File: config.mk
export PLATFORM = asap7
export DESIGN_NAME = tag_bank_nway
export DESIGN_NICKNAME = d
export VERILOG_FILES = /design/src/rtl/tag_bank_nway.sv
export SDC_FILE = /design/constraint.sdc
export NUM_CORES = 1
export LEC_CHECK = 0
export BUFFER_PORTS_ARGS = -buffer_cell BUFx2_ASAP7_75t_R
export CAP_MARGIN = 25
export CORE_ASPECT_RATIO = 1.2
export CORE_MARGIN = 2
export CORE_UTILIZATION = 34
export CORNER = TC
export DETAILED_ROUTE_END_ITERATION = 7
export SETUP_SLACK_MARGIN = 5.0
export SYNTH_ARGS = -nofsm -noshare
export SYNTH_HDL_FRONTEND = slang
export SYNTH_SLANG_ARGS = --single-unit
File: constraint.sdc
# times in ps, capacitances in fF
create_clock -name clk -period 350 [get_ports clk]
set_input_delay 70 -clock clk [delete_from_list [all_inputs] [get_ports clk]]
set_output_delay 70 -clock clk [all_outputs]
set_load 2 [all_outputs]
File: src/rtl/tag_bank_nway.sv
// tag_bank_nway: N-way set-associative tag bank with all-way compare, victim choice and flush.
// Latency: lookup response registered 1 cycle after acceptance; fills visible at the next edge.
// Backpressure: lkp_ready low while flushing or in reset; responses have no backpressure.
//
// Ports:
//   clk, rst_n                      clock and asynchronous active-low reset
//   lkp_valid/lkp_ready/lkp_idx/tag lookup request handshake
//   rsp_valid/rsp_hit/rsp_way       one-cycle lookup response (hit way, or victim way on miss)
//   fill_valid/fill_idx/way/tag     tag write into a set/way (IDLE only)
//   flush_req/flush_busy            invalidate all sets, one set per cycle
//   hit_cnt/miss_cnt                saturating statistics counters
// Optional feature macro: TAG_BANK_STATS_EN (hit/miss counters; tied to 0 when undefined).

module tag_bank_nway #(
  parameter  int WAYS  = 4,
  parameter  int SETS  = 16,
  parameter  int TAG_W = 4,
  localparam int IDX_W = $clog2(SETS),
  localparam int WAY_W = $clog2(WAYS)
) (
  input  logic             clk,
  input  logic             rst_n,
  input  logic             lkp_valid,
  output logic             lkp_ready,
  input  logic [IDX_W-1:0] lkp_idx,
  input  logic [TAG_W-1:0] lkp_tag,
  output logic             rsp_valid,
  output logic             rsp_hit,
  output logic [WAY_W-1:0] rsp_way,
  input  logic             fill_valid,
  input  logic [IDX_W-1:0] fill_idx,
  input  logic [WAY_W-1:0] fill_way,
  input  logic [TAG_W-1:0] fill_tag,
  input  logic             flush_req,
  output logic             flush_busy,
  output logic [15:0]      hit_cnt,
  output logic [15:0]      miss_cnt
);

  typedef enum logic [0:0] {
    ST_IDLE  = 1'b0,
    ST_FLUSH = 1'b1
  } state_t;

  state_t           state, state_nxt;
  logic [IDX_W-1:0] flush_cnt, flush_cnt_nxt;
  logic             in_idle;
  logic             flushing;

  // Storage: tags are never reset, valid bits and victim pointers are.
  logic [TAG_W-1:0] tag_mem   [SETS][WAYS];
  logic [WAYS-1:0]  valid_mem [SETS];
  logic [WAY_W-1:0] rr_ptr    [SETS];

  logic             lkp_acc;
  logic             fill_en;
  logic             hit;
  logic [WAY_W-1:0] hit_way;
  logic             inv_any;
  logic [WAY_W-1:0] inv_way;
  logic [WAY_W-1:0] rsp_way_nxt;

  // ---------------------------------------------------------------------------
  // Flush sequencer
  // ---------------------------------------------------------------------------
  always_ff @(posedge clk or negedge rst_n) begin
    if (!rst_n) begin
      state     <= ST_IDLE;
      flush_cnt <= '0;
    end else begin
      state     <= state_nxt;
      flush_cnt <= flush_cnt_nxt;
    end
  end

  always_comb begin
    state_nxt     = state;
    flush_cnt_nxt = flush_cnt;
    in_idle       = 1'b0;
    flushing      = 1'b0;
    case (state)
      ST_IDLE: begin
        in_idle = 1'b1;
        if (flush_req) begin
          state_nxt     = ST_FLUSH;
          flush_cnt_nxt = '0;
        end
      end
      ST_FLUSH: begin
        // flush_req is ignored here; the sweep always runs to completion.
        flushing = 1'b1;
        if (flush_cnt == IDX_W'(SETS - 1)) begin
          state_nxt = ST_IDLE;
        end else begin
          flush_cnt_nxt = flush_cnt + IDX_W'(1);
        end
      end
      default: begin
        state_nxt = ST_IDLE;
      end
    endcase
  end

  // Gating with rst_n only affects the visible handshake; internal flops are
  // held in reset anyway, so the acceptance term does not need it.
  assign lkp_ready  = rst_n & in_idle;
  assign flush_busy = flushing;

  assign lkp_acc = lkp_valid & in_idle;
  // A flush request in the same cycle wins over a fill.
  assign fill_en = fill_valid & in_idle & ~flush_req;

  // ---------------------------------------------------------------------------
  // All-way compare and victim selection (reads pre-fill contents)
  // ---------------------------------------------------------------------------
  always_comb begin
    hit     = 1'b0;
    hit_way = '0;
    inv_any = 1'b0;
    inv_way = '0;
    // Descending scan so the lowest-numbered way wins on multiple matches.
    for (int w = WAYS - 1; w >= 0; w--) begin
      if (valid_mem[lkp_idx][w] && (tag_mem[lkp_idx][w] == lkp_tag)) begin
        hit     = 1'b1;
        hit_way = WAY_W'(w);
      end
      if (!valid_mem[lkp_idx][w]) begin
        inv_any = 1'b1;
        inv_way = WAY_W'(w);
      end
    end
  end

  always_comb begin
    rsp_way_nxt = rr_ptr[lkp_idx];
    if (hit) begin
      rsp_way_nxt = hit_way;
    end else if (inv_any) begin
      rsp_way_nxt = inv_way;
    end
  end

  always_ff @(posedge clk or negedge rst_n) begin
    if (!rst_n) begin
      rsp_valid <= 1'b0;
      rsp_hit   <= 1'b0;
      rsp_way   <= '0;
    end else begin
      rsp_valid <= lkp_acc;
      rsp_hit   <= lkp_acc & hit;
      rsp_way   <= lkp_acc ? rsp_way_nxt : '0;
    end
  end

  // ---------------------------------------------------------------------------
  // State update: valid bits and round-robin victim pointers
  // ---------------------------------------------------------------------------
  always_ff @(posedge clk or negedge rst_n) begin
    if (!rst_n) begin
      for (int s = 0; s < SETS; s++) begin
        valid_mem[s] <= '0;
        rr_ptr[s]    <= '0;
      end
    end else if (flushing) begin
      valid_mem[flush_cnt] <= '0;
      rr_ptr[flush_cnt]    <= '0;
    end else if (fill_en) begin
      valid_mem[fill_idx][fill_way] <= 1'b1;
      // WAYS is a power of two, so the natural WAY_W-bit wrap gives mod WAYS.
      rr_ptr[fill_idx] <= fill_way + WAY_W'(1);
    end
  end

  always_ff @(posedge clk) begin
    if (fill_en) begin
      tag_mem[fill_idx][fill_way] <= fill_tag;
    end
  end

  // ---------------------------------------------------------------------------
  // Hit/miss statistics
  // ---------------------------------------------------------------------------
`ifdef TAG_BANK_STATS_EN
  logic        flush_start;
  logic [15:0] hit_q, miss_q;

  assign flush_start = in_idle & flush_req;

  // Clearing on flush start takes priority over counting a response that
  // completes on the same edge.
  always_ff @(posedge clk or negedge rst_n) begin
    if (!rst_n) begin
      hit_q  <= '0;
      miss_q <= '0;
    end else if (flush_start) begin
      hit_q  <= '0;
      miss_q <= '0;
    end else if (rsp_valid) begin
      if (rsp_hit) begin
        if (hit_q != 16'hFFFF) hit_q <= hit_q + 16'd1;
      end else begin
        if (miss_q != 16'hFFFF) miss_q <= miss_q + 16'd1;
      end
    end
  end

  assign hit_cnt  = hit_q;
  assign miss_cnt = miss_q;
`else
  assign hit_cnt  = '0;
  assign miss_cnt = '0;
`endif

endmodule
# [Word-level counts from Yosys, hierarchy flattened]
# Memories as Yosys holds them, arrays and structs flattened.
# Cells that the tools add are included.
[totals] reg_bits=105 ram_bits=256 inputBits=23 wordCells=134 mem_count=1
[op_classes] add_sub_neg=2 magnitude_cmp=9 n_eq_ne=7 mux=52 n_bitwise=16 reduce_logical=10
[mem_list] name="tag_mem" words=16 width=16 read_ports=1 rd_clocked_by_memory_dff=0 write_ports=1 line_no="51" rtl="logic [TAG_W-1:0] tag_mem [SETS][WAYS];"
[op_table] op="$mux 64" n=2
[op_table] op="$and 64x64->64" n=1
[op_table] op="$mux 32" n=2
[op_table] op="$not 64->64" n=1
[op_table] op="$or 64x64->64" n=1
[op_table] op="$and 32x32->32" n=1
[op_table] op="$bwmux 32" n=1
[op_table] op="$demux 4 s4" n=2
[op_table] op="$not 32->32" n=1
[op_table] op="$mux 2" n=15
[op_table] op="$mux 4" n=7
[op_table] op="$bmux 4 s4" n=1
[op_table] op="$demux 2 s4" n=2
[op_table] op="$eq 4x4->1" n=4
[op_table] op="$mux 16" n=1
[op_table] op="$ge 5x5->1 const B" n=3
[op_table] op="$not 4->5" n=3
[op_table] op="$mux 1" n=14
[op_table] op="$lt 5x1->1 const B" n=2
[op_table] op="$bmux 2 s4" n=1
[op_table] op="$demux 4 s2" n=1
[op_table] op="$logic_and 1x1->1" n=8
[op_table] op="$pmux 4 s2" n=1
[op_table] op="$and 1x1->1" n=5
[op_table] op="14 further kinds" n=16

# [Longest topological paths before layout]
# Gate-level depths: netlist (run 1).
[logic_depth] word_depth=11 ltp_mapped=13 depth_no_buf=9

# [Worst setup path before layout (run 1)]
# No wires, ideal clock.
[synth_timing] kind="in2reg" startpoint="in lkp_idx[0]" endpoint="reg rsp_way[1]" setup_ps=19.7 arrival_time_ps=357.2 required_time_ps=330.3 slack_ps=-26.9 cell_stages=11 cell_sequence="BUFx6f -> BUFx12f -> BUFx4f -> OA211x2 -> OR3x1 -> AND3x1 -> AO21x1 -> XOR2x2 -> OR5x1 -> NAND2x1 -> OA211x2"
[synth_between] elab_chain_cells=11 elab_cells_between_ends=35
[synth_rtl] element="start, declared" line_no="25" rtl="input logic [IDX_W-1:0] lkp_idx,"
[synth_rtl] element="$not 4->5 (not written as such)" line_no="123, 127, 135"
[synth_rtl] element="$bmux 4 s4" line_no="123, 127"
[synth_rtl] element="$mux 4 (not written as such) (2 in series)" line_no="123, 127"
[synth_rtl] element="$mux 2 (tied with other cells) (4 in series)" line_no="127" rtl="if (!valid_mem[lkp_idx][w]) begin"
[synth_rtl] element="$mux 2 (tied with other cells)" line_no="138" rtl="end else if (inv_any) begin"
[synth_rtl] element="$mux 2 *" line_no="136" rtl="if (hit) begin"
[synth_rtl] element="$mux 2 *" line_no="151" rtl="rsp_way <= lkp_acc ? rsp_way_nxt : '0;"
[synth_rtl] element="end signal, assigned" line_no="151"
[synth_rtl] element="end, declared" line_no="29" rtl="output logic [WAY_W-1:0] rsp_way,"
# Every way passes the cells marked *; elsewhere a longest branch is shown, timed or not. The select of a mux whose other input is x is not followed.
# A chain may end at the register's enable or synchronous reset.

# [Worst setup path after layout (run 1)]
[layout_timing] startpoint="mem tag_mem[14][1] (netlist name)" endpoint="reg rsp_way[1]"
[layout_between] elab_chain_cells=9 elab_cells_between_ends=13
[layout_rtl] element="start, declared" line_no="51"
[layout_rtl] element="$mem_v2 16x16 *"
[layout_rtl] element="$eq 4x4->1 *" line_no="123" rtl="if (valid_mem[lkp_idx][w] && (tag_mem[lkp_idx][w] == lkp_tag)) begin"
[layout_rtl] element="$logic_and 1x1->1 *" line_no="123"
[layout_rtl] element="$mux 2 / $mux 1 (equally long branches) (4 in series)" line_no="123"
[layout_rtl] element="$mux 2 *" line_no="136"
[layout_rtl] element="$mux 2 *" line_no="151"
# Every way passes the cells marked *; elsewhere a longest branch is shown, timed or not.

==> results.cfg, run 1 <==
[synthesis]
synth_area_leader_cell = DFFHQNx1
synth-seq-area-share_pct = 43.8
synthTopCellsByArea = DFFHQNx1 (29%), DFFASRHQNx1 (15%), AO21x1 (13%)
synth_area_sq_um = 261
ys_seq_elements = 361
avgSynthCellArea_sq_um = 0.129
netlist.area_leader.share_pct = 28.6
synth_warnings = 1
synth_cell_types = 40
synth_cells = 2029

[clocking]
numClockSinks = 361
cts_max_path_buffers = 3
cts-resized-gates = 0
tritoncts = done
path_clk_slew_ps = 18
htree_levels = 1
numCtsBuffers = 21
clkLatencyLatePin_ps = 96
root_buffer = BUFx8

[sta]
setup_violations = 2
worstMarginPinSlew_ps = 228
fin_crit_sh_pct = 102
max_slew_margin_pct = 28.7
rsz0062_at_grt = yes
clock_skew_ps = 11.6
timing.final.hold_violations = 0
period_minus_slack_ps = 357
setup_ws_ps = -6.92
fmax_mhz = 2800
slew_viol_final = 0

[floorplanning]
fp.dieW_microns = 29.3
core_area_sq_um = 756
num_rows = 111
initial_core_util_pct = 34.6
pin_count = 61
die_h_microns = 34.4
die_area_sq_um = 1010

[worst_setup_path]
slowest_stage = OR5x1
crit_path_cell_trace = OR2x2 -> OA211x2 -> AO21x1 -> AO221x1 -> OA21x2 -> XNOR2x1 -> OR5x1 -> NAND2x1 -> OA211x2
path_class = register to register
max_stage_delay_ps = 57
critical_path.endpoint_type = register
required_ps = 419
start_kind = register
path_max_fanout = 2
crit_top_cell = OA211x2
critPathArrivalTime_ps = 426

[layout]
diodes = 0
fin_cells = 2463
fin_util_pct = 37.8
syn_to_final_growth_pct = 9.34
final_nets = 2194
drive_above_1_share_pct = 23.6

[placed_design]
dp_hpwl_mm = 4.83
numPlacedInstances = 2422
gp_congestion = 0.592
numPortBuffers = 28

[power_and_ir_drop]
ir_drop_mv = 4.35
power_mw = 3.32
pwr_density_cell_nw_per_um2 = 11600
intPower_mw = 2.34
p_sw_share_pct = 29.7
p_clk_share_pct = 28.5
combPwrFrac_pct = 22.9
p_seq_share_pct = 48.6
p_leak_nw = 250
switching_power_mw = 0.988

[outcome]
status = finished with violations
violations = setup timing

[global_routing]
overflow = 0
grt_pass1_vias = 15800
grt_pass1_wl_mm = 9.65
grt_max_degree = 106
track_usage_pct = 7.61

[route]
wirelength_mm = 6.65
vias = 18200
drc = 0
first_pass_iters = 4
avgViaCountPerCell = 7.40
ant_nets = 0
routedWlPerCell_microns = 2.70
dr.first_iter.drc_count = 453

[min_path]
hold_class = input pin to async pin

[run]
maxCapViolations = 0
[worst max-delay path: cells and delay by family, from the launching register on]
family | cells | cell delay, ps
DFF | 1 | 56
AOI/OAI and AO/OA | 5 | 148
xor gates and xnor gates | 1 | 20
and+or+nand+nor | 3 | 108
[area by class of cell]
class / count / area (sq um)
sequential: 361 / 114
tie: 137 / 5.99
tap: 278 / 8.11
clock buffer: 32 / 8.28
inverter: 181 / 7.98
timing repair buffer: 153 / 15.0
clock inverter: 5 / 0.729
multi-input combinational: 1316 / 125
fill: 3609 / 470
[layout by cell type (no fill, tap or decap), types with 3 or more instances in the layout]
master and instances:
NOR2x1 247, OR2x2 27, NAND2x2 4, BUFx3 90, DFFHQNx1 256, XNOR2x1 7, BUFx2 30, AND2x2 139
AND4x1 11, AO221x1 5, TIELOx1 32, AO21x1 379, XNOR2x2 7, OR3x1 40, AND3x1 73, BUFx16f 18
INVx3 4, NAND2x1 122, OAI21x1 61, AOI21x1 6, OA211x2 112, XOR2x2 3, AO32x1 5, BUFx8 8
AO22x1 19, BUFx6f 35, DFFASRHQNx1 105, AND5x1 3, OR4x1 9, INVx1 178, OA21x2 19, OA33x2 7
NAND3x1 3, TIEHIx1 105
[cells by family after synthesis]
family,after synthesis,synth area share [%]
AND/OR/NAND/NOR,681,23.1
XOR/XNOR,17,1.08
flip-flops,361,43.8
AO/OA/AOI/OAI,618,23.6
buffers and inverters,350,8.36
other,2,0.0335
[routing by layer]
metal / GRT usage (%) / vias up / wire [microns]
M1: - / 6854 / -
M2: 17.3 / 10300 / 2510
M3: 16.6 / 980 / 3400
M4: 1.47 / 80 / 598
M5: 1.23 / 0 / 136
M6: 0 / 0 / 0
M7: 0 / - / 0
[per-stage QoR]
stage / instance area (sq um) / hold WS [ps] / setup TNS, ps / setup WS [ps]
3_3_place_gp: 276 / 56.1 / -232 / -77.4
5_1_grt: 286 / 3.02 / -22.8 / -10.6
2_1_floorplan: 268 / 48.8 / -53.3 / -20.2
3_5_place_dp: 276 / 56.7 / -236 / -78.4
6_report: 286 / 2.12 / -12.3 / -6.92
4_1_cts: 286 / 2.29 / -6.50 / -3.96
[cells in the mapped netlist, drive strengths merged]
master     instances
AND2             139
AND3              73
AND4              11
AND5               3
AO21             379
AO22              19
AO221              5
AO32               5
AO33               2
AOI21              6
AOI211             1
BUF              169
DFFASRHQN        105
DFFHQN           256
INV              181
NAND2            126
NAND3              3
NOR2             247
NOR3               2
OA21              19
OA211            112
OA221              1
OA31               1
OA33               7
OAI21             61
OR2               27
OR3               40
OR4                9
OR5                1
TIEHI              1
TIELO              1
XNOR2             14
XOR2               3
[power by group through the flow]
stage | combinational, mW | clock [mW] | sequential, mW
final | 0.763 | 0.947 | 1.61
after global routing | 0.798 | 0.986 | 1.62
after CTS | 0.760 | 0.955 | 1.62
after detailed placement | 0.756 | 0 | 1.65
after global placement | 0.750 | 0 | 1.65
after floorplan | 0.647 | 0 | 1.62
[path summary, 6_finish.rpt]
| path | to | startpoint | cells past startpoint | slack (ps) |
|---|---|---|---|---|
| max in group asynchronous | valid_mem[13] | rst_n | 2 | 269 |
| min in group clk | flush_cnt[3] | flush_req | 3 | 5 |
| hold / removal | valid_mem[40] | rst_n | 2 | 2 |
| setup / recovery | rsp_way[1] | tag_mem[14][1] | 9 | -7 |
| hold reg to reg | valid_mem[1] | valid_mem[1] | 1 | 56 |
| setup reg to reg | rsp_way[1] | tag_mem[14][1] | 9 | -7 |
[registers in the layout (all words and copies together), names as in the netlist]
signal and count:
rsp_hit 1, flush_cnt 4, valid_mem 64, rsp_valid 1, rr_ptr 32, tag_mem 256, state 1, rsp_way 2
[timing repair]
item	4_1_cts	5_1_grt
endpoints found under the setup margin	3	3
hold endpoints to repair	4	0
pin swaps	1	1
hold buffers	2	0
setup buffers	1	1
No activity file was read; power rests on OpenSTA's default activity.
==> run 2: changes to the inputs <==
--- a/config.mk
+++ b/config.mk
@@ -8,7 +8,7 @@
 export BUFFER_PORTS_ARGS = -buffer_cell BUFx2_ASAP7_75t_R
 export CAP_MARGIN = 25
 export CORE_ASPECT_RATIO = 1.2
-export CORE_MARGIN = 2
+export CORE_MARGIN = 1
 export CORE_UTILIZATION = 34
 export CORNER = TC
 export DETAILED_ROUTE_END_ITERATION = 7
==> results.cfg, run 2 (same netlist as run 1, synthesis figures left out) <==
[floorplanning]
core_area_sq_um = 764
fp.dieW_microns = 27.3
die_area_sq_um = 884
num_rows = 112
pin_count = 61
die_h_microns = 32.4
initial_core_util_pct = 34.2

[outcome]
status = finished with violations
violations = setup timing

[layout]
fillers = 3580
seqCellArea_sq_um = 114
diodes = 0
syn_to_final_growth_pct = 8.95
final_common_cell = AO21x1
drive_above_1_share_pct = 23.3
layout_common_cells = AO21x1 (379), DFFHQNx1 (256), NOR2x1 (247), INVx1 (180), AND2x2 (139)
top_regs = tag_mem: 256 flops, valid_mem: 64 flops, rr_ptr: 32 flops
largest_reg_flops = 256
largest_register = tag_mem
final_nets = 2189
multi_input_area_sq_um = 125
fin_cells = 2461
fin_util_pct = 37.2

[route]
wl_m3_mm = 3.48
dr.first_iter.drc_count = 540
wl_m4_microns = 648
first_pass_iters = 4
avgViaCountPerCell = 7.53
wirelength_mm = 6.78
drc = 0
routedWlPerCell_microns = 2.76
vias = 18500
ant_nets = 0
drt-m2-wl_mm = 2.54

[sta]
setup_ws_ps = -7.14
final.setup.tns_ps = -10.2
rsz0062_at_grt = yes
setup_violations = 2
slew_viol_final = 0
worstMarginPinSlew_ps = 259
clock_skew_ps = 12.3
max_slew_margin_pct = 19.1
fmax_mhz = 2800
period_minus_slack_ps = 357
timing.final.hold_violations = 0
fin_crit_sh_pct = 102
whs_ps = 4.38

[global_routing]
overflow = 0
grt_max_degree = 103
grt_pass1_vias = 16300
grt_pass1_wl_mm = 9.87
track_usage_pct = 9.06

[clocking]
path_clk_slew_ps = 18
clkLatencyLatePin_ps = 96
cts_max_path_buffers = 3
numClockSinks = 361
tritoncts = done
numCtsBuffers = 20
root_buffer = BUFx8
htree_levels = 1

[worst_setup_path]
reg2reg_depth = 9
startpoint = tag_mem[6][3]
required_ps = 419
path_max_fanout = 2
critical_path.endpoint_type = register
start_kind = register
critPathArrivalTime_ps = 426
path_class = register to register
reg2reg_to = rsp_hit
reg2reg_from = tag_mem[6][3]
worst-r2r-setup-slack_ps = -7

[placed_design]
numPortBuffers = 28
gp_congestion = 0.594
numPlacedInstances = 2421
dp_hpwl_mm = 4.92

[power_and_ir_drop]
pwr_density_cell_nw_per_um2 = 11600
ir_drop_mv = 4.40
p_leak_nw = 249
power_mw = 3.31

[run]
maxCapViolations = 0

[min_path]
hold_class = input pin to async pin
## run 2: cell count changes in the layout (fill, tap and decap cells not counted)
cell,before,now
BUFx10,2,5
BUFx3,90,89
BUFx6f,35,30
BUFx8,8,4
CKINVDCx14,1,0
INVx1,178,180
INVx2,2,3
INVx3,4,2
INVx5,1,3
## run 2: what timing repair did
item                                    4_1_cts  5_1_grt
hold buffers                                  3        0
pin swaps                                     1        1
endpoints found under the setup margin        3        3
resized for setup                             0        0
setup buffers                                 0        1
hold endpoints to repair                      4        0
## run 2: layout make-up
type,instances,area share (%)
Clock buffer,29,2.78
Clock inverter,7,0.184
Inverter,181,2.80
Multi-Input combinational cell,1316,44.0
Sequential cell,361,40.2
Tap cell,281,2.88
Tie cell,137,2.11
Timing Repair Buffer,149,5.09
## run 2: through the flow
step	area [sq um]	setup WS [ps]
finish	285	-7.14
global route	285	-12.3
CTS	285	-6.34
detailed placement	276	-72.8
global placement	276	-68.8
floorplan	268	-20.2
## run 2: how the worst max path moves through the flow
stage / to / slack, ps / cells past startpoint
finish: rsp_hit / -7 / 9
global route: rsp_hit / -12 / 9
CTS: rsp_hit / -6 / 9
detailed placement: rsp_way[1] / -73 / 11
global placement: rsp_hit / -69 / 12
floorplan: rsp_way[1] / -20 / 12
## run 2: per-layer routing
metal | global-route usage, % | part of all wire, %
M2 | 21.1 | 38
M3 | 19.8 | 51
M4 | 1.68 | 9.6
M5 | 1.20 | 1.6
M6 | 0 | 0
M7 | 0 | 0
## run 2: power breakdown
group | switching [mW] | total [mW] | internal, mW
combinational | 0.393 | 0.774 | 0.380
clock | 0.439 | 0.922 | 0.483
sequential | 0.156 | 1.61 | 1.45
## run 2: worst max-delay path: stages (launching register included)
cell      delay (ps)
DFFHQNx1          55
OR2x2             26
OA211x2           36
AO21x1            22
AO221x1           31
OA21x2            28
XNOR2x1           20
OR5x1             60
NAND2x1           25
OA31x2            30
